===== config.mk =====
export PLATFORM = asap7
export DESIGN_NAME = pulse_stretcher_flat
export DESIGN_NICKNAME = d
export VERILOG_FILES = /design/src/rtl/stretch_pkg.sv /design/src/rtl/pulse_stretcher_if.sv /design/src/rtl/pulse_stretcher_chk.sv /design/src/rtl/pulse_stretcher_rise_detect.sv /design/src/rtl/pulse_stretcher.sv /design/src/flat_wrapper.sv
export SDC_FILE = /design/constraint.sdc
export NUM_CORES = 1
export LEC_CHECK = 0
export ABC_AREA = 1
export BUFFER_PORTS_ARGS = -buffer_cell BUFx2_ASAP7_75t_R
export CAP_MARGIN = 20
export CORE_MARGIN = 0.5
export CORE_UTILIZATION = 55
export CORNER = TC
export DETAILED_ROUTE_END_ITERATION = 7
export GPL_TIMING_DRIVEN = 0
export HOLD_SLACK_MARGIN = 5.0
export PLACE_DENSITY = 0.79
export SLEW_MARGIN = 0
export SYNTH_ARGS = -nofsm -noshare
export SYNTH_HDL_FRONTEND = slang
export SYNTH_SLANG_ARGS = --single-unit

===== constraint.sdc =====
# times in ps, capacitances in fF
create_clock -name clock -period 316 [get_ports clock]
set_input_delay 47.4 -clock clock [delete_from_list [all_inputs] [get_ports clock]]
set_output_delay 47.4 -clock clock [all_outputs]
set_load 2 [all_outputs]

===== src/rtl/stretch_pkg.sv =====
// Shared constants for the pulse stretcher: FSM state codes, default flash timing
// and a width-fit helper used by the parameter checks.
package stretch_pkg;

  localparam logic [1:0] IDLE = 2'd0;
  localparam logic [1:0] ON   = 2'd1;
  localparam logic [1:0] GAP  = 2'd2;

  localparam int CLK_HZ        = 27000000;
  localparam int ON_TIME_50MS  = 1350000;
  localparam int OFF_TIME_25MS = 675000;

  // True when value is representable in an unsigned field of the given width.
  function automatic logic fits_width(input longint unsigned value, input int unsigned width);
    logic ok_s;
    if (width >= 32'd64) begin
      ok_s = 1'b1;
    end else begin
      ok_s = ((value >> width) == 64'd0);
    end
    return ok_s;
  endfunction

endpackage


===== src/rtl/pulse_stretcher_if.sv =====
// Indicator-side bundle of the pulse stretcher: hit events in, flash drive and status out.
interface pulse_stretcher_if #(
  parameter int QW = 3
);

  logic          hit;
  logic          stretched;
  logic          busy;
  logic [QW-1:0] pending;
  logic          overflow;

  modport master (
    output hit,
    input  stretched,
    input  busy,
    input  pending,
    input  overflow
  );

  modport slave (
    input  hit,
    output stretched,
    output busy,
    output pending,
    output overflow
  );

endinterface


===== src/rtl/pulse_stretcher_chk.sv =====
// Run-time checks for the pulse stretcher: parameter legality and output consistency.
module pulse_stretcher_chk
  import stretch_pkg::*;
#(
  parameter int ON_TIME   = ON_TIME_50MS,
  parameter int OFF_TIME  = OFF_TIME_25MS,
  parameter int CNT_W     = 21,
  parameter int QUEUE_MAX = 7,
  parameter int QW        = 3
) (
  input logic          clock,
  input logic          reset_n,
  input logic          stretched,
  input logic          busy,
  input logic [QW-1:0] pending,
  input logic          overflow
);

  localparam logic PARAMS_OK =
      (ON_TIME >= 1) && (OFF_TIME >= 1) && (QUEUE_MAX >= 1) &&
      fits_width(longint'(ON_TIME - 1), CNT_W) &&
      fits_width(longint'(OFF_TIME - 1), CNT_W) &&
      fits_width(longint'(QUEUE_MAX), QW);

  a_params_legal : assert property (@(posedge clock) PARAMS_OK);

  a_stretched_busy : assert property (
    @(posedge clock) disable iff (!reset_n) stretched |-> busy);

  a_pending_bound : assert property (
    @(posedge clock) disable iff (!reset_n) (32'(pending) <= QUEUE_MAX));

  a_overflow_saturated : assert property (
    @(posedge clock) disable iff (!reset_n) overflow |-> (32'(pending) == QUEUE_MAX));

endmodule


===== src/rtl/pulse_stretcher_rise_detect.sv =====
// Rising-edge detector; the delayed copy resets high so a level held through reset is ignored.
module rise_detect (
  input  logic clock,
  input  logic reset_n,
  input  logic in,
  output logic out_pulse
);

  logic in_d_r;

  // Delayed copy of the input, one cycle behind.
  always_ff @(posedge clock or negedge reset_n) begin
    if (!reset_n) begin
      in_d_r <= 1'b1;
    end else begin
      in_d_r <= in;
    end
  end

  assign out_pulse = in & ~in_d_r;

endmodule


===== src/rtl/pulse_stretcher.sv =====
// Stretches single-cycle hits into ON_TIME flashes separated by OFF_TIME dark gaps, queueing
// hits that arrive mid-flash. Define STRETCH_RETRIGGER_EN to let a hit during ON extend the flash.
module pulse_stretcher
  import stretch_pkg::*;
#(
  parameter int ON_TIME   = ON_TIME_50MS,
  parameter int OFF_TIME  = OFF_TIME_25MS,
  parameter int CNT_W     = 21,
  parameter int QUEUE_MAX = 7,
  parameter int QW        = 3
) (
  input logic          clock,
  input logic          reset_n,
  pulse_stretcher_if.slave bus
);

  localparam logic [CNT_W-1:0] ON_LOAD    = CNT_W'(ON_TIME - 1);
  localparam logic [CNT_W-1:0] OFF_LOAD   = CNT_W'(OFF_TIME - 1);
  localparam logic [CNT_W-1:0] TIMER_ZERO = {CNT_W{1'b0}};
  localparam logic [CNT_W-1:0] TIMER_ONE  = CNT_W'(1);
  localparam logic [QW-1:0]    PEND_ZERO  = {QW{1'b0}};
  localparam logic [QW-1:0]    PEND_ONE   = QW'(1);
  localparam logic [QW-1:0]    PEND_MAX   = QW'(QUEUE_MAX);

  logic [1:0]       state_r;
  logic [1:0]       state_s;
  logic [CNT_W-1:0] timer_r;
  logic [CNT_W-1:0] timer_s;
  logic [QW-1:0]    pending_r;
  logic [QW-1:0]    pending_s;
  logic             overflow_r;
  logic             overflow_s;
  logic             stretched_r;
  logic             busy_r;
  logic             rise_s;
  logic             retrig_s;
  logic             enq_s;

  rise_detect u_rise (
    .clock     (clock),
    .reset_n   (reset_n),
    .in        (bus.hit),
    .out_pulse (rise_s)
  );

`ifdef STRETCH_RETRIGGER_EN
  assign retrig_s = rise_s;
`else
  assign retrig_s = 1'b0;
`endif

  // Next-state, timer and pending-queue logic.
  always_comb begin
    state_s    = state_r;
    timer_s    = timer_r;
    pending_s  = pending_r;
    overflow_s = 1'b0;
    enq_s      = 1'b0;
    case (state_r)
      IDLE: begin
        if (rise_s) begin
          state_s = ON;
          timer_s = ON_LOAD;
        end else begin
          state_s = IDLE;
        end
      end
      ON: begin
        if (retrig_s) begin
          timer_s = ON_LOAD;
        end else begin
          enq_s = rise_s;
          if (timer_r == TIMER_ZERO) begin
            state_s = GAP;
            timer_s = OFF_LOAD;
          end else begin
            timer_s = timer_r - TIMER_ONE;
          end
        end
      end
      GAP: begin
        if (timer_r == TIMER_ZERO) begin
          if (pending_r != PEND_ZERO) begin
            state_s = ON;
            timer_s = ON_LOAD;
            // A hit landing here replaces the one being replayed, so the count holds.
            if (rise_s) begin
              pending_s = pending_r;
            end else begin
              pending_s = pending_r - PEND_ONE;
            end
          end else if (rise_s) begin
            state_s = ON;
            timer_s = ON_LOAD;
          end else begin
            state_s = IDLE;
          end
        end else begin
          timer_s = timer_r - TIMER_ONE;
          enq_s   = rise_s;
        end
      end
      default: begin
        state_s   = IDLE;
        timer_s   = TIMER_ZERO;
        pending_s = PEND_ZERO;
      end
    endcase

    if (enq_s) begin
      if (pending_r == PEND_MAX) begin
        overflow_s = 1'b1;
      end else begin
        pending_s = pending_r + PEND_ONE;
      end
    end else begin
      overflow_s = 1'b0;
    end
  end

  // State, counters and registered outputs.
  always_ff @(posedge clock or negedge reset_n) begin
    if (!reset_n) begin
      state_r     <= IDLE;
      timer_r     <= TIMER_ZERO;
      pending_r   <= PEND_ZERO;
      overflow_r  <= 1'b0;
      stretched_r <= 1'b0;
      busy_r      <= 1'b0;
    end else begin
      state_r     <= state_s;
      timer_r     <= timer_s;
      pending_r   <= pending_s;
      overflow_r  <= overflow_s;
      stretched_r <= (state_s == ON);
      busy_r      <= (state_s != IDLE);
    end
  end

  assign bus.stretched = stretched_r;
  assign bus.busy      = busy_r;
  assign bus.pending   = pending_r;
  assign bus.overflow  = overflow_r;

`ifndef SYNTHESIS
  pulse_stretcher_chk #(
    .ON_TIME   (ON_TIME),
    .OFF_TIME  (OFF_TIME),
    .CNT_W     (CNT_W),
    .QUEUE_MAX (QUEUE_MAX),
    .QW        (QW)
  ) u_chk (
    .clock     (clock),
    .reset_n   (reset_n),
    .stretched (stretched_r),
    .busy      (busy_r),
    .pending   (pending_r),
    .overflow  (overflow_r)
  );
`endif

endmodule


===== src/flat_wrapper.sv =====
// flat-port wrapper written by rule: the top's interface ports become plain ports
module pulse_stretcher_flat import stretch_pkg::*;
#(
  parameter int ON_TIME   = ON_TIME_50MS,
  parameter int OFF_TIME  = OFF_TIME_25MS,
  parameter int CNT_W     = 21,
  parameter int QUEUE_MAX = 7,
  parameter int QW        = 3
)
  (clock, reset_n, bus_hit, bus_stretched, bus_busy, bus_pending, bus_overflow);
  pulse_stretcher_if #(.QW(QW)) bus_i ();
  input logic clock;
  input logic reset_n;
  input wire logic [$bits(bus_i.hit)-1:0] bus_hit;
  output wire logic [$bits(bus_i.stretched)-1:0] bus_stretched;
  output wire logic [$bits(bus_i.busy)-1:0] bus_busy;
  output wire logic [$bits(bus_i.pending)-1:0] bus_pending;
  output wire logic [$bits(bus_i.overflow)-1:0] bus_overflow;
  assign bus_i.hit = bus_hit;
  assign bus_stretched = bus_i.stretched;
  assign bus_busy = bus_i.busy;
  assign bus_pending = bus_i.pending;
  assign bus_overflow = bus_i.overflow;
  pulse_stretcher #(.ON_TIME(ON_TIME), .OFF_TIME(OFF_TIME), .CNT_W(CNT_W), .QUEUE_MAX(QUEUE_MAX), .QW(QW)) u_core (.clock(clock), .reset_n(reset_n), .bus(bus_i));
endmodule

# Yosys cells after proc, flatten, opt, wreduce, memory -nomap -nowiden
# Index checks and enable logic that the tools add are counted.
[op_classes] n_addsub=3 eq_ne=4 mux=20 n_bitwise=2 reduce_logical=5
[ops] operator="2-to-1 mux 21 bit" n=4
[ops] operator="one-hot mux 21 bit (3 select lines)" n=1
[ops] operator="logical NOT 21 bit" n=1
[ops] operator="subtractor 21 x 1 -> 21 bit (second input constant)" n=1
[ops] operator="2-to-1 mux 3 bit" n=5
[ops] operator="2-to-1 mux 2 bit" n=3
[ops] operator="one-hot mux 2 bit (3 select lines)" n=1
[ops] operator="one-hot mux 3 bit (2 select lines)" n=1
[ops] operator="== test 2 x 1 -> 1 bit (second input constant)" n=2
[ops] operator="2-to-1 mux 1 bit" n=4
[ops] operator="adder 3 x 1 -> 3 bit (second input constant)" n=1
[ops] operator="== test 3 bit (second input constant)" n=1
[ops] operator="nonzero test 3 bit" n=1
[ops] operator="subtractor 3 x 1 -> 3 bit (second input constant)" n=1
[ops] operator="== test 2 bit (second input constant)" n=1
[ops] operator="logical NOT 2 bit" n=1
[ops] operator="one-hot mux 1 bit (2 select lines)" n=1
[ops] operator="nonzero test 2 bit" n=1
[ops] operator="OR reduction 2 bit" n=1
[ops] operator="AND 1 bit" n=1
[ops] operator="inverter 1 bit" n=1
[totals] reg_bits=30 inputBits=3 out_inout_bits=6 wordCells=41

# Longest topological paths before layout
# Gate-level depths: netlist of the first run.
[logic_depth] depth_word=8 depth_mapped=9 depth_no_buf=9

# Modules after synthesis
# Synthesis of the first run repeated with hierarchy kept, for this count alone.
[unflattened] hier_cells=206 area_unflattened_um2=28.416
[modules_own_cells] module="pulse_stretcher" n_inst=1 cells_per_inst=203 area_per_inst_um2=27.848 seq_area_each_um2=10.614
[modules_own_cells] module="rise_detect" n_inst=1 cells_per_inst=3 area_per_inst_um2=0.569 seq_area_each_um2=0.379

# Worst setup path after synthesis of the first run
# Ideal clock, no wire load.
[synth_timing] path_type="register to register" startpoint="register u_core.timer_r[1]" endpoint="register u_core.timer_r[15]" setup_ps=24.4 arrival_time_ps=270.7 t_required_ps=291.6 setup_slack_ps=20.9 path_stages_with_launch=10 n_path_buf=0 period_less_slack_ps=295.1 path_cell_list="DFFASRHQNx1 NAND2x2 NOR2x2 NAND2x2 INVx1 NAND2x1 NOR2x1 NAND2x1 XNOR2x2 OAI21x1"
[synth_via] elab_chain_cells=3 elab_cells_between_ends=5 cone_classes="add/sub (1); mux (3); reduce/logical (1)"
[synth_rtl] element="start: declaration" line_no="pulse_stretcher.sv:27" source="logic [CNT_W-1:0] timer_r;"
[synth_rtl] element="start signal: assignment" line_no="pulse_stretcher.sv:132" source="timer_r <= timer_s;"
[synth_rtl] element="subtractor 21 x 1 -> 21 bit or logical NOT 21 bit (tied branches)"
[synth_rtl] element="2-to-1 mux 21 bit (on tied branches)" line_no="pulse_stretcher.sv:82, pulse_stretcher.sv:73"
[synth_rtl] element="one-hot mux 21 bit (3 select lines) (*)" line_no="pulse_stretcher.sv:59" source="case (state_r)"
[synth_rtl] element="named net u_core.timer_s[15]" line_no="pulse_stretcher.sv:28" source="logic [CNT_W-1:0] timer_s;"
# Mark *: on every way through the listed nets, which the timed path passes. The rest lies on a longest branch.

# Final worst setup path of the first run
[layout_timing] startpoint="register u_core.timer_r[0]" endpoint="register u_core.timer_r[7]"
# Same word-level chain as after synthesis.

==> results.yml, run 1 <==
floorplanning:
  io_pins: 9
  start_util: 0.573
  rows: 26
  core_area_um2: 50.4
  die_width_um: 8.24
  dieArea_um2: 68.0
  die_h_um: 8.24
routing:
  routed.top_layer: "M5"
  drcViolationCount: 0
  routed_wirelength_um: 463
  firstDrtPassIters: 4
  wl_per_cell_um: 1.51
  viasPerCell: 5.99
  wl_m4_um: 35
  vias: 1834
  ant_nets: 0
  dr_wl_m3_um: 236
  drt_iter0_markers: 30
  m2_length_um: 184
setup_path:
  cp-end-kind: "flop"
  rrSetupSlack_ps: 12
  reg2reg_to: "u_core.timer_r[7]"
  required_ps: 346
  start_kind: "flop"
  arrival_ps: 334
  cp_max_fo: 6
  r2r-start: "u_core.timer_r[0]"
  critical_path_class: "flop to flop"
  r2r_cells: 9
synth:
  synth.largest_area_cell: "DFFASRHQNx1"
  synth_area_um2: 28.9
  avgSynthCellArea_um2: 0.141
  postSynth.asyncResetShare: 1.00
  synth.distinct_cells: 27
  yosys-top-cells-area: "DFFASRHQNx1, OAI21x1, XOR2x2"
  syn_inst: 205
  ys.flop_type: "DFFASRHQNx1"
  yosys.area.top_type_share: 0.381
  ys.warnings.count: 1
  ys_ff_latch: 29
  ys_seq_area_frac: 0.381
cells_and_area:
  final_area_um2: 33.3
  num_antenna_cells: 0
  nets: 257
  drive_above_1_share: 0.264
  area_growth_syn_to_layout_pct: 15.5
  fillCellCount: 274
  finalNonFillerCells: 306
cts:
  cts_root_buffer: "BUFx2"
  cts_tree: "built"
  htreeDepth: 2
  clk_latency_ps: 50
  clock-sinks: 29
  cts_buffer_depth: 2
  path_clk_slew_ps: 28
  numCtsBuffers: 5
power_and_ir_drop:
  ir_drop_mv: 1.36
  power_uw: 221
  total_leakage_power_uw: 0.0289
  power.density_mw_per_mm2: 6630
sta:
  final.min_clock_period_ps: 304
  slew_headroom: 0.606
  slew_viol_final: 0
  max_freq_ghz: 3.29
  rsz0062_at_grt: "no"
  tightestPinTransition_ps: 126
  skew_ps: 4.62
  finalHoldViolations: 0
  finalSetupViolCount: 0
  final.period_utilization: 0.963
  finalWorstSetupSlack_ps: 11.7
  finalSetupTns_ps: 0
place:
  portBuffers: 8
  pre_cts_slack_ps: 0.162
  gp_congestion: 0.516
  dp_cells: 293
  placed_area_um2: 32.2
  hpwl_um: 339
hold_path:
  hold_path_depth: 2
  hold_path.class: "primary input to flop"
  min_from: "bus_hit"
  holdPathEnd: "u_core.u_rise.in_d_r"
outcome:
  status: "complete, no violations"
flow_run:
  drv_cap: 0
global_routing:
  grt_pass1_wl_um: 790
  grt_start_max_net_pins: 30
  grt_pass1_vias: 1727
  grt.total_usage: 0.0948
  overflow: 0
-- repair_timing --
item	in CTS	in global routing
setup endpoints to repair	1	14
hold buffers	1	0
pin swaps	1	3
hold endpoints to repair	1	0
gates resized for setup	0	1
setup buffers	1	4
-- state kept, by name, indices dropped and copies added (netlist names) --
| signal | cells |
|---|---|
| u_core.bus.busy | 1 |
| u_core.bus.overflow | 1 |
| u_core.bus.pending | 3 |
| u_core.bus.stretched | 1 |
| u_core.state_r | 1 |
| u_core.timer_r | 21 |
| u_core.u_rise.in_d_r | 1 |
-- layer usage --
metal / up-vias / track usage
M1: 738 / -
M2: 1014 / 0.220
M3: 71 / 0.192
M4: 11 / 0.0271
M5: 0 / 0.0219
M6: 0 / 0
M7: - / 0
-- placed cells by master, fill, tap and decap left out --
cell type | netlist | layout
XOR2x2 | 13 | 13
BUFx8 | 0 | 1
AND3x1 | 6 | 6
OA21x2 | 3 | 3
NAND2x1 | 19 | 19
NOR2x1 | 19 | 19
INVx6 | 1 | 1
AO21x2 | 1 | 1
INVx2 | 0 | 1
AO21x1 | 18 | 18
XNOR2x2 | 2 | 2
BUFx3 | 0 | 5
OA22x2 | 1 | 1
OAI22x1 | 5 | 5
AND3x2 | 1 | 1
NOR2x2 | 3 | 3
DFFASRHQNx1 | 29 | 29
AND2x2 | 9 | 9
OAI21x1 | 23 | 23
NAND3x1 | 5 | 5
OR3x1 | 4 | 4
BUFx2 | 3 | 18
OR2x2 | 1 | 1
NAND2x2 | 5 | 5
INVx1 | 21 | 20
NOR3x1 | 1 | 1
AND4x1 | 1 | 1
BUFx6f | 2 | 2
AOI21x1 | 8 | 8
TIEHIx1 | 1 | 29
-- worst max-delay path by stage --
stage          depth (start not counted)               from            endpoint
2_1_floorplan                          9  u_core.timer_r[1]  u_core.timer_r[15]
3_3_place_gp                           9  u_core.timer_r[1]  u_core.timer_r[15]
3_5_place_dp                           9  u_core.timer_r[1]  u_core.timer_r[15]
4_1_cts                                9  u_core.timer_r[1]   u_core.timer_r[7]
5_1_grt                                9  u_core.timer_r[0]   u_core.timer_r[7]
6_report                               9  u_core.timer_r[0]   u_core.timer_r[7]
-- Yosys cell counts (2+ instances only) --
cell type    number
NAND2x2           5
AND3x1            6
XOR2x2           13
XNOR2x2           2
DFFASRHQNx1      29
NOR2x1           19
OR3x1             4
NAND3x1           5
INVx1            21
AND2x2            9
OAI22x1           5
AOI21x1           8
OAI21x1          23
BUFx6f            2
BUFx2             3
NAND2x1          19
NOR2x2            3
OA21x2            3
AO21x1           18
-- power by group --
part | switching (uW) | leakage (uW) | internal [uW]
combinational | 36.6 | 0.0228 | 25.2
clock | 35.8 | 0.000648 | 29.7
sequential | 3.66 | 0.00541 | 90.1
-- critical path: stages, from the launching register on --
cell and delay, ps:
DFFASRHQNx1 78, NAND2x2 25, NOR2x2 22, NAND2x2 25, NOR2x2 25, NAND2x2 25
AO21x1 25, BUFx6f 25, INVx6 12, OAI22x1 15
-- logic make-up (layout without fill, tap and decap cells) --
family / after synthesis / in the layout / synth area share
and+or+nand+nor: 74 / 74 / 0.257
AOI/OAI and AO/OA: 59 / 59 / 0.224
DFF: 29 / 29 / 0.381
buffers and inverters: 27 / 48 / 0.0535
xor gates and xnor gates: 15 / 15 / 0.0833
other: 1 / 29 / 0.00152
-- metrics by stage --
stage / hold WS [ps] / utilization
after floorplan: 20.7 / -
after global placement: 53.8 / 0.639
after detailed placement: 53.9 / 0.639
after CTS: 11.2 / 0.654
after global routing: 8.65 / 0.661
final: 12.2 / 0.661
-- layout make-up --
cell class,count,area [um2],share of cell area
Buffer,5,0.510,0.0153
Clock buffer,7,0.612,0.0184
Inverter,22,1.05,0.0315
Multi-Input combinational cell,148,16.3,0.489
Sequential cell,29,11.0,0.330
Tap cell,52,1.52,0.0455
Tie cell,29,1.27,0.0381
Timing Repair Buffer,14,1.09,0.0328
(Power assumes the default switching activity.)
==> run 2: changes to the inputs <==
==> constraint.sdc (replaced) <==
# times in ps, capacitances in fF
create_clock -name clock -period 280 [get_ports clock]
set_input_delay 42 -clock clock [delete_from_list [all_inputs] [get_ports clock]]
set_output_delay 42 -clock clock [all_outputs]
set_load 2 [all_outputs]
==> results.yml, run 2 (same netlist as run 1, synthesis figures left out) <==
outcome:
  status: "finished, violations left"
  violations: "setup timing"
cts:
  clock-sinks: 29
  path_clk_slew_ps: 29
  htreeDepth: 2
  cts_buffer_depth: 2
  cts_tree: "built"
  cts_root_buffer: "BUFx2"
  clk_latency_ps: 51
  numCtsBuffers: 5
cells_and_area:
  drive_above_1_share: 0.335
  ff_latch_area_um2: 11.0
  mostFrequentLayoutCells: "DFFASRHQNx1, TIEHIx1, OAI21x1, BUFx3, INVx1"
  fillCellCount: 274
  top_register: "u_core.timer_r"
  largest_register_ff_count: 21
  multi_input_area_um2: 16.6
  nets: 277
  num_antenna_cells: 0
  area_growth_syn_to_layout_pct: 24.1
  final_area_um2: 35.8
floorplanning:
  io_pins: 9
  dieArea_um2: 68.0
  rows: 26
  start_util: 0.573
  core_area_um2: 50.4
  die_h_um: 8.24
  die_width_um: 8.24
sta:
  tightestPinTransition_ps: 130
  final.period_utilization: 1.02
  finalWorstSetupSlack_ps: -5.44
  finalSetupViolCount: 8
  timing.hold.ws_ps: 8.25
  max_freq_ghz: 3.50
  skew_ps: 5.36
  slew_headroom: 0.593
  finalHoldViolations: 0
  rsz0062_at_grt: "yes"
  slew_viol_final: 0
  final.min_clock_period_ps: 285
  finalSetupTns_ps: -23.3
global_routing:
  overflow: 0
  grt.total_usage: 0.104
  grt_pass1_vias: 1831
  grt_start_max_net_pins: 30
  grt_pass1_wl_um: 849
routing:
  ant_nets: 0
  routed_wirelength_um: 519
  viasPerCell: 6.24
  drcViolationCount: 0
  firstDrtPassIters: 4
  drt_iter0_markers: 22
  vias: 2039
  wl_per_cell_um: 1.59
power_and_ir_drop:
  combinationalPowerShare: 0.258
  total_leakage_power_uw: 0.0341
  ir_drop_mv: 1.79
  p_int_uw: 187
  power.density_mw_per_mm2: 7710
  power.switching_uw: 89.3
  power_uw: 276
  seq_power_share: 0.385
  p_clk_frac: 0.358
  swShare: 0.323
setup_path:
  start_kind: "flop"
  rrSetupSlack_ps: -5
  arrival_ps: 316
  cp_max_fo: 6
  critical_path_class: "flop to flop"
  required_ps: 311
  r2r_cells: 9
  r2r-start: "u_core.timer_r[1]"
  cp-end-kind: "flop"
  reg2reg_to: "u_core.timer_r[10]"
flow_run:
  drv_cap: 0
hold_path:
  hold_path.class: "primary input to async pin"
place:
  gp_congestion: 0.499
  hpwl_um: 360
  portBuffers: 8
  placed_area_um2: 32.2
  pre_cts_slack_ps: -32.2
[run 2: changes by cell type in the layout (fill, tap and decap cells not counted)]
cell,previous run,this run
BUFx3,5,22
AO21x1,18,17
NAND3x1,5,4
BUFx10,0,1
NOR3x1,1,0
BUFx8,1,2
NOR3x2,0,1
NAND2x1,19,18
BUFx6f,2,4
NAND3x2,0,1
NAND2x2,5,6
AO21x2,1,2
[run 2: routing by layer]
layer  vias to the layer above  wire length [um]  global-route usage
M1                         778                 -                   -
M2                        1137               193               0.239
M3                         113               268               0.210
M4                          11                48              0.0265
M5                           0                 9              0.0303
M6                           0                 0                   0
M7                           -                 0                   0
[run 2: what timing repair did]
action / CTS / global route
pin swaps: 9 / 4
hold buffers: 2 / 0
gates resized for setup: 3 / 1
gates cloned: 0 / 0
setup buffers: 19 / 5
endpoints found under the hold margin: 1 / 0
endpoints found under the setup margin: 25 / 24
[run 2: worst max path at each step]
stage	start	to	cells after the start
finish	u_core.timer_r[1]	u_core.timer_r[10]	9
global route	u_core.timer_r[1]	u_core.bus.pending[2]	9
CTS	u_core.timer_r[9]	u_core.timer_r[10]	9
detailed placement	u_core.timer_r[0]	u_core.bus.pending[2]	9
global placement	u_core.timer_r[0]	u_core.bus.pending[2]	9
floorplan	u_core.timer_r[0]	u_core.timer_r[17]	9
[run 2: area by class of cell]
class	count	area share
Multi-Input combinational cell	148	0.464
Sequential cell	29	0.307
Timing Repair Buffer	34	0.0822
Tap cell	52	0.0423
Tie cell	29	0.0354
Inverter	22	0.0293
Clock buffer	8	0.0256
Buffer	5	0.0142
[run 2: power groups by stage]
stage / combinational (uW) / clock [uW] / sequential (uW)
6_report: 71.2 / 98.8 / 106
5_1_grt: 74.7 / 104 / 106
4_1_cts: 70.8 / 100 / 106
3_5_place_dp: 69.9 / 0 / 109
3_3_place_gp: 69.7 / 0 / 109
2_1_floorplan: 58.4 / 0 / 109
[run 2: metrics by stage]
step / utilization / instances
finish: 0.711 / 327
global route: 0.711 / 327
CTS: 0.700 / 322
detailed placement: 0.639 / 293
global placement: 0.639 / 293
floorplan: - / 233
[run 2: critical path: stages, from the launching register on]
cell and delay [ps]:
DFFASRHQNx1 74, NAND2x2 25, NOR2x2 18, NAND2x2 21, NOR2x2 24, NAND2x2 22, AO21x1 24, BUFx6f 25
INVx6 12, OAI22x1 16
==> run 3: changes to the inputs <==
--- a/config.mk
+++ b/config.mk
@@ -9,12 +9,12 @@
 export BUFFER_PORTS_ARGS = -buffer_cell BUFx2_ASAP7_75t_R
 export CAP_MARGIN = 20
 export CORE_MARGIN = 0.5
-export CORE_UTILIZATION = 55
+export CORE_UTILIZATION = 61
 export CORNER = TC
 export DETAILED_ROUTE_END_ITERATION = 7
 export GPL_TIMING_DRIVEN = 0
 export HOLD_SLACK_MARGIN = 5.0
-export PLACE_DENSITY = 0.79
+export PLACE_DENSITY = 0.86
 export SLEW_MARGIN = 0
 export SYNTH_ARGS = -nofsm -noshare
 export SYNTH_HDL_FRONTEND = slang
==> results.yml, run 3 (same netlist as run 1, synthesis figures left out) <==
outcome:
  status: "finished, violations left"
  violations: "setup timing"
power_and_ir_drop:
  power_uw: 271
  power.density_mw_per_mm2: 7570
  ir_drop_mv: 1.99
  p_clk_frac: 0.350
  p_int_uw: 182
  power.switching_uw: 89.8
  seq_power_share: 0.390
  swShare: 0.331
  combinationalPowerShare: 0.261
  total_leakage_power_uw: 0.0342
cells_and_area:
  finalNonFillerCells: 328
  nets: 280
  drive_above_1_share: 0.342
  largest_register_ff_count: 21
  top_register: "u_core.timer_r"
  area_growth_syn_to_layout_pct: 24.1
  num_antenna_cells: 0
  mostFrequentLayoutCells: "DFFASRHQNx1, TIEHIx1, BUFx3, OAI21x1, INVx1"
place:
  dp_cells: 291
  gp_congestion: 0.509
  hpwl_um: 350
  portBuffers: 8
cts:
  htreeDepth: 2
  clk_latency_ps: 51
  clock-sinks: 29
  path_clk_slew_ps: 30
  cts_tree: "built"
  numCtsBuffers: 5
  cts_root_buffer: "BUFx2"
  cts_buffer_depth: 2
setup_path:
  cp_slowest_cell: "DFFASRHQNx1"
  crit_top_cell: "NAND2x2"
  critical_path_class: "flop to flop"
  crit_chain: "NAND2x2 -> NOR2x2 -> NAND2x2 -> NOR2x2 -> NAND2x2 -> AO21x1 -> BUFx6f -> INVx6 -> OAI22x1"
  start_kind: "flop"
  cp_max_fo: 6
  required_ps: 310
  critPathBufInv: 2
  critical_path.top_delay_family: "simple AND/OR/NAND/NOR gates"
  worst_path_largest_cell_delay_ps: 74
  arrival_ps: 316
  cp-end-kind: "flop"
routing:
  ant_nets: 0
  firstDrtPassIters: 3
  drt_iter0_markers: 49
  vias: 2030
  wl_per_cell_um: 1.56
  dr_wl_m3_um: 284
  m2_length_um: 184
  routed_wirelength_um: 513
  viasPerCell: 6.19
  wl_m4_um: 34
  drcViolationCount: 0
sta:
  tightestPinTransition_ps: 130
  max_freq_ghz: 3.50
  rsz0062_at_grt: "yes"
  skew_ps: 4.71
  final.period_utilization: 1.02
  finalSetupViolCount: 8
  slew_headroom: 0.593
  slew_viol_final: 0
  finalWorstSetupSlack_ps: -5.63
  final.min_clock_period_ps: 286
  finalHoldViolations: 0
global_routing:
  grt_start_max_net_pins: 30
  grt_pass1_wl_um: 838
  grt_pass1_vias: 1924
  overflow: 0
  grt.total_usage: 0.114
floorplanning:
  die_h_um: 7.88
  die_width_um: 7.88
  rows: 25
  core_area_um2: 45.9
  dieArea_um2: 62.1
  start_util: 0.629
  io_pins: 9
hold_path:
  hold_path.class: "primary input to async pin"
flow_run:
  drv_cap: 0
run 3: layout make-up:
type	count	area [um2]
Tap cell	50	1.46
Inverter	22	1.05
Multi-Input combinational cell	148	16.6
Fill cell	218	10.1
Buffer	5	0.510
Timing Repair Buffer	37	3.09
Sequential cell	29	11.0
Clock buffer	8	0.846
Tie cell	29	1.27
run 3: power by group through the flow:
stage	Clock, uW	Combinational [uW]	Sequential (uW)
final	94.9	70.7	106
after global routing	99.1	74.5	106
after CTS	95.5	70.3	106
after detailed placement	0	69.9	109
after global placement	0	69.1	109
after floorplan	0	58.4	109
run 3: timing repair:
item                                   in CTS  in global routing
pin swaps                                   3                  9
hold buffers                                1                  1
endpoints found under the hold margin       1                  1
setup buffers                              17                 10
setup endpoints to repair                  25                 24
resized for setup                           4                  0
run 3: per-stage QoR:
step	hold WS [ps]	setup WS [ps]	util	setup TNS [ps]	area [um2]
floorplan	15.3	-7.18	-	-54.9	30.1
global placement	48.4	-24.2	0.700	-472	32.1
detailed placement	48.7	-27.9	0.700	-551	32.1
CTS	5.54	-6.98	0.760	-44.4	34.9
global route	10.4	-12.7	0.780	-108	35.8
finish	8.44	-5.63	0.780	-23.1	35.8
run 3: layer usage:
metal,track usage,up-vias,share of wire
M1,-,783,-
M2,0.248,1137,0.36
M3,0.247,97,0.55
M4,0.0259,13,0.066
M5,0.0302,0,0.018
M6,0,0,0
M7,0,-,0
run 3: worst paths after layout:
kind | from | end | slack [ps] | cells past startpoint
worst max-delay path | u_core.timer_r[0] | u_core.timer_r[4] | -6 | 9
worst max register to register | u_core.timer_r[0] | u_core.timer_r[4] | -6 | 9
min in group clock | bus_hit | u_core.u_rise.in_d_r | 24 | 3
max in group asynchronous | reset_n | u_core.u_rise.in_d_r | 213 | 1
worst min register to register | u_core.timer_r[17] | u_core.timer_r[17] | 59 | 1
worst min-delay path | reset_n | u_core.bus.pending[1] | 8 | 1
